`src/rtl/datapath_pipe.sv`:
```
// Register-file datapath: registered write-back one cycle after issue, committed to the register file the cycle after.
// Forwarding from the write-back stage removes dependent-op stalls; no backpressure, one op accepted per cycle.
module datapath_pipe #(
    parameter int W       = 8,
    parameter int AW      = 2,
    parameter bit R0_ZERO = 1'b0
) (
    input  logic          clk,
    input  logic          rst,
    input  logic          in_valid,
    input  logic          rw,
    input  logic [AW-1:0] da,
    input  logic [AW-1:0] aa,
    input  logic [AW-1:0] ba,
    input  logic          mb,
    input  logic          md,
    input  logic [3:0]    fs,
    input  logic          fl_en,
    input  logic [W-1:0]  constant_in,
    input  logic [W-1:0]  data_in_mem,
    output logic [W-1:0]  address_out,
    output logic [W-1:0]  data_out,
    output logic [W-1:0]  jump_address,
    output logic [W-1:0]  wb_data,
    output logic          wb_valid,
    output logic          v,
    output logic          c,
    output logic          n,
    output logic          z
);
    localparam int DEPTH = 1 << AW;

    logic [W-1:0]  regs [DEPTH];
    logic [AW-1:0] wb_da;
    logic          wb_rw;
    logic          wb_we;

    logic          hit_a;
    logic          hit_b;
    logic [W-1:0]  rf_a;
    logic [W-1:0]  rf_b;
    logic [W-1:0]  a_op;
    logic [W-1:0]  b_reg;
    logic [W-1:0]  b_sel;

    logic [W-1:0]  add_y;
    logic          add_cin;
    logic [W:0]    sum;
    logic [W-1:0]  fu_res;
    logic          fu_v;
    logic          fu_c;
    logic [W-1:0]  result;

    // A pending write to a hard-wired zero register must never be forwarded.
    assign hit_a = wb_valid && wb_rw && (wb_da == aa) && (!R0_ZERO || (aa != '0));
    assign hit_b = wb_valid && wb_rw && (wb_da == ba) && (!R0_ZERO || (ba != '0));

    assign rf_a  = (R0_ZERO && (aa == '0)) ? '0 : regs[aa];
    assign rf_b  = (R0_ZERO && (ba == '0)) ? '0 : regs[ba];

    assign a_op  = hit_a ? wb_data : rf_a;
    assign b_reg = hit_b ? wb_data : rf_b;
    assign b_sel = mb ? constant_in : b_reg;

    assign address_out  = a_op;
    assign jump_address = a_op;
    assign data_out     = b_sel;

    // Every arithmetic code is A + add_y + add_cin; V/C come from that single adder.
    always_comb begin
        add_y   = '0;
        add_cin = 1'b0;
        case (fs[2:0])
            3'b001:  add_y = W'(1);
            3'b010:  add_y = b_sel;
            3'b011: begin
                add_y   = b_sel;
                add_cin = 1'b1;
            end
            3'b100:  add_y = ~b_sel;
            3'b101: begin
                add_y   = ~b_sel;
                add_cin = 1'b1;
            end
            3'b110:  add_y = '1;
            default: add_y = '0;
        endcase
    end

    assign sum = {1'b0, a_op} + {1'b0, add_y} + {{W{1'b0}}, add_cin};

    always_comb begin
        fu_res = '0;
        fu_c   = 1'b0;
        fu_v   = 1'b0;
        if (!fs[3]) begin
            fu_res = sum[W-1:0];
            fu_c   = sum[W];
            fu_v   = (a_op[W-1] == add_y[W-1]) && (sum[W-1] != a_op[W-1]);
        end else begin
            case (fs[2:0])
                3'b000:  fu_res = a_op & b_sel;
                3'b001:  fu_res = a_op | b_sel;
                3'b010:  fu_res = a_op ^ b_sel;
                3'b011:  fu_res = ~a_op;
                3'b100:  fu_res = b_sel;
                3'b101:  fu_res = {1'b0, b_sel[W-1:1]};
                3'b110:  fu_res = {b_sel[W-2:0], 1'b0};
                default: fu_res = '0;
            endcase
        end
    end

    assign result = md ? data_in_mem : fu_res;

    always_ff @(posedge clk or posedge rst) begin
        if (rst) begin
            wb_data  <= '0;
            wb_valid <= 1'b0;
            wb_da    <= '0;
            wb_rw    <= 1'b0;
        end else begin
            wb_valid <= in_valid;
            if (in_valid) begin
                wb_data <= result;
                wb_da   <= da;
                wb_rw   <= rw;
            end
        end
    end

    // Flags track the function unit even when the write-back value is load data.
    always_ff @(posedge clk or posedge rst) begin
        if (rst) begin
            v <= 1'b0;
            c <= 1'b0;
            n <= 1'b0;
            z <= 1'b0;
        end else if (in_valid && fl_en) begin
            v <= fu_v;
            c <= fu_c;
            n <= fu_res[W-1];
            z <= (fu_res == '0);
        end
    end

    assign wb_we = wb_valid && wb_rw && !(R0_ZERO && (wb_da == '0));

    always_ff @(posedge clk or posedge rst) begin
        if (rst) begin
            for (int i = 0; i < DEPTH; i++) begin
                regs[i] <= '0;
            end
        end else if (wb_we) begin
            regs[wb_da] <= wb_data;
        end
    end
endmodule

```
`config.mk`:
```
export PLATFORM = ihp-sg13g2
export DESIGN_NAME = datapath_pipe
export DESIGN_NICKNAME = d
export VERILOG_FILES = /design/src/rtl/datapath_pipe.sv
export SDC_FILE = /design/constraint.sdc
export NUM_CORES = 1
export LEC_CHECK = 0
export BUFFER_PORTS_ARGS = -buffer_cell sg13g2_buf_2
export CAP_MARGIN = 15
export CORE_UTILIZATION = 25
export CTS_BUF_LIST = sg13g2_buf_2 sg13g2_buf_4 sg13g2_buf_8
export CTS_CLUSTER_SIZE = 7
export DETAILED_ROUTE_END_ITERATION = 10
export PLACE_DENSITY = 0.4
export SYNTH_ARGS = -nofsm -noshare
export SYNTH_HDL_FRONTEND = slang
export SYNTH_SLANG_ARGS = --single-unit
export TNS_END_PERCENT = 5
```
`constraint.sdc`:
```
create_clock -name clk -period 2 [get_ports clk]
set_input_delay 0.1 -clock clk [delete_from_list [all_inputs] [get_ports clk]]
set_output_delay 0.1 -clock clk [all_outputs]
set_load 0.05 [all_outputs]
```
---- After elaboration in Yosys (flattened, before gate mapping) ----
Cells that the tools add are included.
word-level totals
  RAM bits ................................ 0
  word-level logic and storage cells ...... 66
  bits in read-only memories .............. 0
  register bits ........................... 48
  latch bits .............................. 0
  memories kept ........................... 0
cells by class
  equal/unequal tests ..................... 10
  multiply operators ...................... 0
  shift-type cells ........................ 0
  reductions and logical operators ........ 11
  $add $sub $neg .......................... 2
  muxes and demuxes ....................... 19
  bitwise gates (word level) .............. 8
  order comparisons ....................... 4
  divide/modulo/power cells ............... 0
operator list
  operator                                                                       count
  8-bit 2-to-1 mux                                                               10
  8-bit one-hot mux with 7 select lines                                          1
  8-bit binary-select mux with 2-bit select                                      2
  32-bit bitwise mux                                                             1
  8-bit one-hot mux with 4 select lines                                          1
  8-bit demux with 2-bit select                                                  1
  8-bit inverter                                                                 2
  8-bit by 8-bit adder with 9-bit output                                         1
  9-bit by 1-bit adder with 9-bit output                                         1
  3-bit == test (second input constant)                                          3
  3-bit >= comparator (second input constant)                                    3
  2-bit inverter with 3-bit output                                               3
  8-bit AND                                                                      1
  8-bit zero test                                                                1
  8-bit bitwise OR                                                               1
  8-bit bitwise XOR                                                              1
  3-bit by 2-bit == test with 1-bit output (second input constant)               2
  1-bit logical AND                                                              6
  2-bit OR reduction                                                             3
  2-bit == test                                                                  2
  3-bit by 1-bit == test with 1-bit output (second input constant)               1
  3-bit zero test                                                                1
  3-bit by 1-bit less-than comparator with 1-bit output (second input constant)  1
  1-bit 2-to-1 mux                                                               3
  other kinds (2)                                                                2

---- Longest topological paths before layout ----
Gate-level depths: netlist of the first run.
  depth after elaboration ................. 13
  mapped depth ............................ 15
  gate-level depth less buffers ........... 13

---- Worst setup path after synthesis of the first run ----
Ideal clock, no wire load.
  kind .................................... register -> register
  from .................................... reg wb_valid
  to ...................................... reg z
  arrival ................................. 2.202 ns
  stages on the path, launching flop included .. 14
  setup slack ............................. -0.319 ns
  clock period less this slack ............ 2.319 ns
  data required time ...................... 1.883 ns
  cells stage by stage .................... dfrbpq_1 -> nand2_1 -> nor3_1 -> mux2_1 -> buf_1 -> nand2_1 -> a221oi_1 -> nor4_1 -> or3_1 -> buf_4 -> or4_1 -> a221oi_1 -> and4_1 -> a21o_1
on the way
  elaborated cells on any way between the ends .. 17
  classes of those cells .................. 2 x add/sub; 6 x mux; 5 x bitwise; 4 x reduce/logical
RTL lines
  what                                                                                                    line     RTL
  start: declaration                                                                                      25       output logic wb_valid,
  start signal: assignment                                                                                123      wb_valid <= in_valid;
  1-bit logical AND * (2 in a row)                                                                        55       assign hit_a = wb_valid && wb_rw && (wb_da == aa) && (!R0_ZERO || (aa != '0));
  8-bit 2-to-1 mux *                                                                                      61       assign a_op = hit_a ? wb_data : rf_a;
  net address_out[0]                                                                                      21       output logic [W-1:0] address_out,
  8-bit by 8-bit adder with 9-bit output, or another cell as far along                                    90       assign sum = {1'b0, a_op} + {1'b0, add_y} + {{W{1'b0}}, add_cin};
  9-bit by 1-bit adder with 9-bit output / 8-bit one-hot mux with 7 select lines (equally long branches)  90, 101
  8-bit 2-to-1 mux *                                                                                      96       if (!fs[3]) begin
  8-bit zero test *                                                                                       143      z <= (fu_res == '0);
  end signal: assignment                                                                                  143
  end: declaration                                                                                        29       output logic z
Mark *: on every way through the listed nets, which the timed path passes. The rest lies on a longest branch.
A chain may end at the register's enable or synchronous reset.

---- Worst setup path after layout of the first run ----
  from .................................... reg wb_da[1]
  to ...................................... reg wb_data[5]
on the way
  longest elaborated chain between the ends .. 10
  elaborated cells on any way between the ends .. 18
  classes of those cells .................. 2 x add/sub; 2 x eq/ne; 7 x mux; 5 x bitwise; 2 x reduce/logical
ends and longest elaborated chain
  what                                    line    RTL
  start: declaration                      34      logic [AW-1:0] wb_da;
  start signal: assignment                120     wb_da <= '0;
  start signal: assignment                126     wb_da <= da;
  2-bit == test                           56      assign hit_b = wb_valid && wb_rw && (wb_da == ba) && (!R0_ZERO || (ba != '0));
  1-bit logical AND                       56
  8-bit 2-to-1 mux                        62      assign b_reg = hit_b ? wb_data : rf_b;
  8-bit 2-to-1 mux                        63      assign b_sel = mb ? constant_in : b_reg;
  8-bit inverter                          80, 82
  8-bit one-hot mux with 4 select lines   73      case (fs[2:0])
  8-bit by 8-bit adder with 9-bit output  90
  9-bit by 1-bit adder with 9-bit output  90
  8-bit 2-to-1 mux *                      96
  8-bit 2-to-1 mux *                      114     assign result = md ? data_in_mem : fu_res;
  end signal: assignment                  125     wb_data <= result;
  end: declaration                        24      output logic [W-1:0] wb_data,
Mark *: on every way between the ends. The rest lies on a longest branch, timed or not.

==> results of run 1 <==
[worst max-delay path: stages, from the launching register on]
cell and delay, ns:
dfrbpq_2 0.19, xnor2_1 0.11, buf_1 0.09, buf_1 0.08, and3_2 0.12, nor3_1 0.21
nor3_2 0.09, a221oi_1 0.22, buf_1 0.12, buf_1 0.07, nor3_2 0.05, a221oi_1 0.21
nor3_1 0.07, nand3b_1 0.17, o21ai_1 0.13, mux2_1 0.11
[power breakdown]
group          switching [mW]  internal [mW]  total (mW)
clock network           0.260          0.398       0.659
logic                    1.48           1.19        2.66
registers               0.156           1.80        1.95
total                    1.89           3.38        5.28
[repair_timing]
item                                   4_1_cts  5_1_grt
setup buffers                                3       12
setup endpoints to repair                   10       12
pin swaps                                   20       26
gates resized for setup                      8       24
endpoints found under the hold margin        0        0
[sequential cells by signal, summed over array words and instances (netlist names)]
signal	count
regs	32
c	1
v	1
wb_da	2
wb_valid	1
wb_data	8
n	1
wb_rw	1
z	1
[layout make-up]
cell class | count | share of cell area [%]
clock buffer | 16 | 2.87
sequential | 48 | 24.5
inverter | 24 | 1.36
multi-input combinational | 353 | 48.0
timing repair buffer | 271 | 23.3
[per-layer routing]
metal	wire (um)	part of all wire (%)	global-route usage [%]	vias up
Metal4	163	0.79	0	0
Metal2	10900	53	15.3	1987
Metal3	9620	47	10.7	36
Metal1	-	-	-	2243
Metal5	0	0	0	-
[logic make-up (layout without fill, tap and decap cells)]
family / after synthesis / after routing
AO/OA/AOI/OAI: 111 / 111
XOR/XNOR: 12 / 12
flip-flops: 48 / 48
AND/OR/NAND/NOR: 156 / 156
multiplexers: 74 / 74
buffers and inverters: 77 / 311
[per-stage QoR]
stage / instance area [um2] / hold WS (ns) / setup TNS, ns
detailed placement: 9080 / 0.277 / -1.51
global placement: 9080 / 0.270 / -1.44
floorplan: 7480 / 0.132 / -0.203
CTS: 9410 / 0.0789 / -1.13
global route: 9610 / 0.0847 / -2.44
finish: 9610 / 0.0895 / -0.868
[cells in the final DEF, fill, tap and decap left out, drive strengths merged, types with 10 or more instances in the layout]
master and n:
nand2 35, nand3 10, xnor2 10, a21oi 27
and3 12, mux4 17, a21o 17, nor3 17
mux2 57, buf 287, dfrbpq 48, a221oi 20
o21ai 38, nor2 32, and2 12, inv 24
[cells in the mapped netlist (10+ instances only)]
cell type,count
a21o_1,16
a21oi_1,27
a221oi_1,20
and2_1,12
and3_1,11
buf_1,43
dfrbpq_1,48
inv_1,24
mux2_1,57
mux4_1,17
nand2_1,35
nand3_1,10
nor2_1,32
nor3_1,17
o21ai_1,38
xnor2_1,10
[worst max path at each step]
stage | cells after the start | endpoint
after CTS | 13 | z
after global placement | 15 | wb_data[7]
final | 15 | wb_data[5]
after floorplan | 14 | z
after global routing | 15 | z
after detailed placement | 15 | v
==> flow_summary_export.csv, run 1 <==
group,metric,value,unit
setup_path,reg2reg_to,"wb_data[5]",
finish,seq_area,2360,um2
synthesis,synthMuxAreaShare,22.6,%
synthesis,synth_seq_cells,48,
sta,max_slew_margin,87.2,%
global_route,grt_usage,6.37,%
setup_path,regToRegSetupSlack,-0.13,ns
setup_path,reg2regPathDepth,15,
setup_path,path_class,"register to register",
finish,post-route-util,32.8,%
cts,path_clk_slew,0.03,ns
synthesis,synth_xor_area_share,2.34,%
cts,cts-buffers-inserted,9,
synthesis,synth_comb_area_leader,"multiplexers",
synthesis,synth_area_leaders,"dfrbpq_1 (32%), mux2_1 (14%), mux4_1 (8.7%)",
synthesis,avgSynthCellArea,15.6,um2
setup_path,critPathArrivalTime,2.20,ns
cts,clock-sinks,48,
finish,nFillCells,1999,
run,cap_violations,0,
synthesis,yosys_warnings,1,
floorplanning,fp.dieH,208,um
route,first_pass_iters,4,
sta,timing.fmax,469,MHz
sta,fin_skew,0.00312,ns
hold_path,min_from,"in_valid",
finish,multi_input_comb_area,4610,um2
sta,final_max_slew_viol_count,0,
synthesis,yosysTopAreaCellShare,31.6,%
cts,worstSkewPairLatency,0.18,ns
cts,cts_buffer_depth,2,
sta,layout_setup_ws,-0.134,ns
finish,nNetsFinal,740,
global_route,gr-total-overflow,0,
floorplanning,coreArea,29300,um2
floorplanning,fp.dieW,208,um
setup_path,startpoint,"wb_da[1]",
route,drc,0,
place,post-place-ws,-0.218,ns
finish,syn_to_final_growth,29.1,%
power,ir_drop,4950,uV
synthesis,ys.flop_type,"dfrbpq_1",
finish,stdcell_count,712,
cts,tritoncts,"done",
synthesis,synth_top_area_cell,"dfrbpq_1",
outcome,status,"finished, violations left",
synthesis,yosysSeqAreaShare,31.6,%
global_route,grt_start_max_net_pins,9,
sta,finalHoldViolCount,0,
hold_path,hp-class,"input port to register",
setup_path,end_kind,"register",
route,drtIter0Drc,230,
setup_path,start_kind,"register",
synthesis,synth_compound_area_share,16.1,%
global_route,antenna_found_initial,0,
sta,period_minus_slack,2.13,ns
synthesis,synthSimpleGateAreaFrac,19.2,%
place,place.port_buffers,69,
route,vias,4266,
route,post_drt_wl_per_cell,29.0,um
route,detail-route-antenna-nets,0,
hold_path,whs_path_depth,1,
global_route,grt_first_pass_wirelength,31400,um
sta,rsz0062_at_grt,"yes",
floorplanning,taps,0,
power,p_leak,1270,nW
cts,cts-root-buf,"buf_8",
place,dp_hpwl,17100,um
cts,cts_max_level,3,
route,routed_wl,20600,um
power,power.density,549,nW/um2
place,placed_cells,683,
sta,fin_crit_sh,107,%
floorplanning,floorplan.die_area,43100,um2
sta,tightest_slew,0.320,ns
floorplanning,start_util,25.4,%
place,place.gp.congestion,0.478,
synthesis,ys_types,34,
global_route,grt_pass1_vias,4620,
setup_path,regToRegStartpoint,"wb_da[1]",
hold_path,hold-path-endpoint,"wb_valid",
floorplanning,pin_count,70,
synthesis,syn_nets,511,
cts,hold_buffers,0,
finish,diodes,0,
outcome,violations,"negative setup slack",
sta,setup_viol,9,
floorplanning,rows,45,
setup_path,worstPathRequired,2.06,ns
synthesis,netlist_instances,478,
setup_path,cp_max_fo,3,
route,vias_per_cell,5.99,
finish,drive_gt1_share,20.6,%
power,power,5.28,mW
sta,drv_fanout,0,
synthesis,netlist_area,7450,um2
Note: power is estimated with default switching activity, not from simulation.
==> inputs of run 2 (changes only) <==
--- a/config.mk
+++ b/config.mk
@@ -7,11 +7,11 @@
 export LEC_CHECK = 0
 export BUFFER_PORTS_ARGS = -buffer_cell sg13g2_buf_2
 export CAP_MARGIN = 15
-export CORE_UTILIZATION = 25
+export CORE_UTILIZATION = 41
 export CTS_BUF_LIST = sg13g2_buf_2 sg13g2_buf_4 sg13g2_buf_8
 export CTS_CLUSTER_SIZE = 7
 export DETAILED_ROUTE_END_ITERATION = 10
-export PLACE_DENSITY = 0.4
+export PLACE_DENSITY = 0.61
 export SYNTH_ARGS = -nofsm -noshare
 export SYNTH_HDL_FRONTEND = slang
 export SYNTH_SLANG_ARGS = --single-unit
==> run 2 against run 1 <==
Against the previous run: register-to-register slack got worse by 0.08 ns; critical path type unchanged; non-clock buffer count shrank 29; maximum frequency decreased by 3.8%; core utilization rose by 19 points; highest routed layer unchanged; global-route usage is 2.5 points higher; first-iteration DRC count up 11%; the run still ends with negative setup slack unresolved.
==> flow_summary_export.csv, run 2 (synthesis gave the netlist of run 1 again) <==
group,metric,value,unit
setup_path,cp.buffers_inverters,5,
floorplanning,coreArea,17800,um2
setup_path,crit_cells,16,
finish,diodes,0,
sta,rsz0062_at_grt,"yes",
cts,hold_buffers,0,
setup_path,regToRegStartpoint,"wb_da[1]",
finish,post-route-util,52.1,%
cts,path_clk_slew,0.05,ns
setup_path,crit_chain,"xnor2_1 -> buf_2 -> and2_2 -> a221oi_1 -> buf_2 -> buf_1 -> buf_2 -> or2_1 -> buf_1 -> a21o_1 -> a21o_1 -> a221oi_1 -> o21ai_1 -> a221oi_1 -> and4_1 -> a21o_1",
sta,tightest_slew,0.298,ns
hold_path,min_from,"da[0]",
finish,regMostFlops,"regs",
setup_path,end_kind,"register",
place,placed_cells,648,
place,place.port_buffers,69,
sta,setup_viol,10,
route,drc,0,
setup_path,start_kind,"register",
sta,max_slew_margin,88.1,%
setup_path,reg2reg_to,"z",
floorplanning,floorplan.die_area,28800,um2
cts,tritoncts,"done",
floorplanning,fp.dieW,170,um
setup_path,path_class,"register to register",
sta,fin_skew,0.00386,ns
setup_path,reg2regPathDepth,16,
finish,final_cell_area,9260,um2
global_route,grt_pass1_vias,4436,
route,drtIter0Drc,255,
floorplanning,taps,0,
finish,reg_top3,"regs (32), wb_data (8), wb_da (2)",
finish,drive_gt1_share,20.6,%
setup_path,cp_max_fo,4,
cts,cts-root-buf,"buf_4",
setup_path,crit_path_end,"z",
sta,final_max_slew_viol_count,0,
floorplanning,fp.dieH,170,um
hold_path,hp-class,"input port to register",
sta,period_minus_slack,2.22,ns
global_route,grt_start_max_net_pins,9,
setup_path,regToRegSetupSlack,-0.22,ns
power,ir_drop,5910,uV
finish,syn_to_final_growth,24.3,%
cts,clock-sinks,48,
setup_path,slowest_stage,"a221oi_1",
cts,cts_buffer_depth,2,
route,post_drt_wl_per_cell,27.3,um
finish,mostFrequentLayoutCells,"buf_1 (140), buf_2 (104), mux2_1 (57), dfrbpq_1 (46), o21ai_1 (38)",
place,post-place-ws,-0.215,ns
power,power.density,539,nW/um2
route,routed_wl,18700,um
setup_path,startpoint,"wb_da[1]",
setup_path,max_stage_delay,0.29,ns
finish,largest_reg_flops,32,
finish,final_common_cell,"buf_1",
power,p_leak,578,nW
setup_path,critPathArrivalTime,2.34,ns
global_route,grt_first_pass_wirelength,29300,um
sta,fin_crit_sh,111,%
cts,cts-buffers-inserted,9,
setup_path,cp_top_family,"compound AO/OA/AOI/OAI gates",
route,vias,4241,
route,first_pass_iters,4,
sta,finalHoldViolCount,0,
setup_path,worstPathRequired,2.12,ns
sta,drv_fanout,0,
outcome,status,"finished, violations left",
finish,nNetsFinal,711,
route,vias_per_cell,6.21,
run,cap_violations,0,
floorplanning,rows,35,
cts,worstSkewPairLatency,0.23,ns
cts,cts_max_level,3,
route,detail-route-antenna-nets,0,
place,dp_hpwl,15000,um
place,place.gp.congestion,0.487,
outcome,violations,"negative setup slack",
sta,timing.fmax,451,MHz
global_route,gr-total-overflow,0,
place,place_area,8800,um2
power,power,4.99,mW
global_route,antenna_found_initial,0,
hold_path,whs_path_depth,3,
floorplanning,pin_count,70,
floorplanning,start_util,41.9,%
finish,stdcell_count,683,
sta,layout_setup_ws,-0.217,ns
global_route,grt_usage,8.82,%
run 2: cell count changes in the layout (fill, tap and decap cells not counted), moves of 2 or more:
cell,delta
and3_2,-2
and3_1,+2
buf_1,-30
nor3_2,-2
buf_8,-11
buf_2,+4
a21oi_1,+3
nor3_1,+2
a21oi_2,-3
buf_4,+8
run 2: how the worst min path moves through the flow:
stage / slack (ns) / end
6_report: 0.05 / wb_da[0]
5_1_grt: 0.05 / wb_da[1]
4_1_cts: 0.04 / wb_da[0]
3_5_place_dp: 0.28 / v
3_3_place_gp: 0.28 / v
2_1_floorplan: 0.13 / wb_valid
run 2: power by group:
part	internal, mW	switching (mW)
combinational	1.13	1.45
clock	0.232	0.218
sequential	1.79	0.169
total	3.15	1.83
run 2: worst min-delay path, stage by stage:
cell and delay (ns):
buf_2 0.06, nand2_1 0.05, o21ai_1 0.04
run 2: stage by stage:
stage	hold WS, ns	setup TNS (ns)
floorplan	0.132	-0.203
global placement	0.275	-1.06
detailed placement	0.280	-1.32
CTS	0.0405	-0.986
global route	0.0476	-3.37
finish	0.0501	-1.22
run 2: layout make-up:
cell class              count  area, um2
clock buffers              16        194
flip-flops and latches     48       2360
repair buffers            242       2000
multi-input cells         353       4580
inverters                  24        131
fillers                  1067       8520
run 2: per-layer routing:
metal   up-vias  global-route usage, %  routed length (um)
Metal1     2192                      -                   -
Metal2     1963                   22.0                9800
Metal3       86                   14.2                8400
Metal4        0                      0                 463
Metal5        -                      0                   0
run 2: what timing repair did:
| item | 4_1_cts | 5_1_grt |
|---|---|---|
| resized for setup | 10 | 18 |
| setup endpoints to repair | 9 | 12 |
| pin swaps | 17 | 28 |
| setup buffers | 11 | 9 |
==> inputs of run 3 (changes only) <==
--- a/config.mk
+++ b/config.mk
@@ -8,7 +8,6 @@
 export BUFFER_PORTS_ARGS = -buffer_cell sg13g2_buf_2
 export CAP_MARGIN = 15
 export CORE_UTILIZATION = 41
-export CTS_BUF_LIST = sg13g2_buf_2 sg13g2_buf_4 sg13g2_buf_8
 export CTS_CLUSTER_SIZE = 7
 export DETAILED_ROUTE_END_ITERATION = 10
 export PLACE_DENSITY = 0.61
==> run 3 against run 2 <==
Against the previous run: the run still ends with negative setup slack unresolved; flip-flop and latch count is the same; die area is the same; first-iteration DRC count grew 12%; highest routed layer unchanged.
==> flow_summary_export.csv, run 3 (synthesis gave the netlist of run 1 again) <==
group,metric,value,unit
power,combPwrFrac,52.0,%
global_route,grt_first_pass_wirelength,29300,um
setup_path,slowest_stage,"a221oi_1",
finish,mostFrequentLayoutCells,"buf_1 (147), buf_2 (97), mux2_1 (57), dfrbpq_1 (46), o21ai_1 (38)",
floorplanning,rows,35,
finish,largest_reg_flops,32,
sta,timing.fmax,452,MHz
place,place.port_buffers,69,
cts,cts_max_level,3,
power,ir_drop,6690,uV
sta,finalHoldViolCount,0,
power,power.density,537,nW/um2
route,drtIter0Drc,286,
cts,path_clk_slew,0.05,ns
sta,layout_setup_ws,-0.214,ns
setup_path,crit_chain,"xnor2_1 -> buf_2 -> and2_2 -> a221oi_1 -> buf_2 -> buf_1 -> buf_2 -> or2_1 -> buf_1 -> a21o_1 -> a21o_1 -> a221oi_1 -> o21ai_1 -> a221oi_1 -> and4_1 -> a21o_1",
global_route,grt_start_max_net_pins,9,
floorplanning,fp.dieW,170,um
global_route,grt_usage,8.80,%
floorplanning,start_util,41.9,%
route,vias,4269,
setup_path,cp_max_fo,4,
cts,clock-sinks,48,
sta,final_max_slew_viol_count,0,
power,clkPwrFrac,8.5,%
cts,cts-buffers-inserted,9,
route,drc,0,
route,post_drt_wl_per_cell,27.3,um
hold_path,hp-class,"input port to register",
finish,regMostFlops,"regs",
finish,reg_top3,"regs (32), wb_data (8), wb_da (2)",
power,p_seq_share,39.5,%
route,routed_wl,18700,um
sta,fin_crit_sh,111,%
place,place_area,8800,um2
setup_path,end_kind,"register",
outcome,status,"finished, violations left",
setup_path,path_class,"register to register",
sta,fin_skew,0.00541,ns
route,vias_per_cell,6.25,
global_route,gr-total-overflow,0,
finish,diodes,0,
outcome,violations,"negative setup slack",
finish,drive_gt1_share,19.6,%
cts,cts_buffer_depth,2,
global_route,antenna_found_initial,0,
sta,setup_viol,10,
power,p_leak,578,nW
route,first_pass_iters,4,
sta,rsz0062_at_grt,"yes",
cts,hold_buffers,0,
place,dp_hpwl,15000,um
cts,worstSkewPairLatency,0.23,ns
power,internal_power,3.13,mW
sta,max_slew_margin,88.3,%
finish,final_cell_area,9240,um2
floorplanning,coreArea,17800,um2
sta,tightest_slew,0.293,ns
finish,final_common_cell,"buf_1",
sta,period_minus_slack,2.21,ns
cts,tritoncts,"done",
floorplanning,fp.dieH,170,um
run,cap_violations,0,
sta,setup_tns,-1.21,ns
power,p_sw_share,36.9,%
finish,nNetsFinal,711,
place,place.gp.congestion,0.487,
route,detail-route-antenna-nets,0,
setup_path,worstPathRequired,2.12,ns
finish,post-route-util,52.0,%
setup_path,start_kind,"register",
global_route,grt_pass1_vias,4429,
sta,drv_fanout,0,
floorplanning,pin_count,70,
floorplanning,taps,0,
floorplanning,floorplan.die_area,28800,um2
setup_path,max_stage_delay,0.29,ns
setup_path,critPathArrivalTime,2.34,ns
power,netSwitchingPower,1.83,mW
finish,syn_to_final_growth,24.1,%
cts,cts-root-buf,"buf_4",
[run 3: final timing paths]
check | from | endpoint | slack, ns | cells past startpoint
worst max-delay path | wb_da[1] | z | -0.21 | 16
worst min-delay path | da[0] | wb_da[0] | 0.05 | 3
worst max register to register | wb_da[1] | z | -0.21 | 16
worst min register to register | v | v | 0.29 | 2
max in group asynchronous | rst | regs[24] | 1.28 | 4
min in group asynchronous | rst | regs[5] | 0.19 | 2
[run 3: worst max-delay path, delay by kind of cell, from the launching register on]
| kind | cells | cell delay (ns) |
|---|---|---|
| buf+inv | 5 | 0.42 |
| simple gates | 3 | 0.42 |
| flops | 1 | 0.20 |
| compound gates | 7 | 0.94 |
| xor+xnor | 1 | 0.12 |
[run 3: area by class of cell]
class / instances / area (um2)
clock buffers: 16 / 181
fillers: 1070 / 8540
inverters: 24 / 131
multi-input cells: 353 / 4580
flip-flops and latches: 48 / 2360
repair buffers: 242 / 2000
[run 3: power groups by stage]
| stage | clock network (mW) | logic (mW) | registers [mW] |
|---|---|---|---|
| 6_report | 0.422 | 2.58 | 1.96 |
| 5_1_grt | 0.465 | 2.80 | 2.00 |
| 2_1_floorplan | 0 | 1.65 | 2.03 |
| 3_3_place_gp | 0 | 2.42 | 1.97 |
| 3_5_place_dp | 0 | 2.46 | 1.98 |
| 4_1_cts | 0.429 | 2.52 | 1.96 |
[run 3: per-layer routing]
| metal | wire length [um] | global-route usage [%] | part of all wire [%] |
|---|---|---|---|
| Metal3 | 8390 | 14.1 | 45 |
| Metal2 | 9670 | 21.9 | 52 |
| Metal4 | 604 | 0 | 3.2 |
| Metal5 | 0 | 0 | 0 |
[run 3: per-stage QoR]
step | total power, mW | instances | hold slack (ns) | worst slack (ns)
after floorplan | 3.68 | 478 | 0.132 | -0.0771
after global placement | 4.39 | 648 | 0.275 | -0.159
after detailed placement | 4.44 | 648 | 0.280 | -0.215
after CTS | 4.91 | 675 | 0.0443 | -0.159
after global routing | 5.26 | 683 | 0.0508 | -0.370
final | 4.96 | 683 | 0.0538 | -0.214
[run 3: what timing repair did]
item	4_1_cts	5_1_grt
setup endpoints to repair	9	12
pin swaps	17	28
setup buffers	11	9
resized for setup	10	18
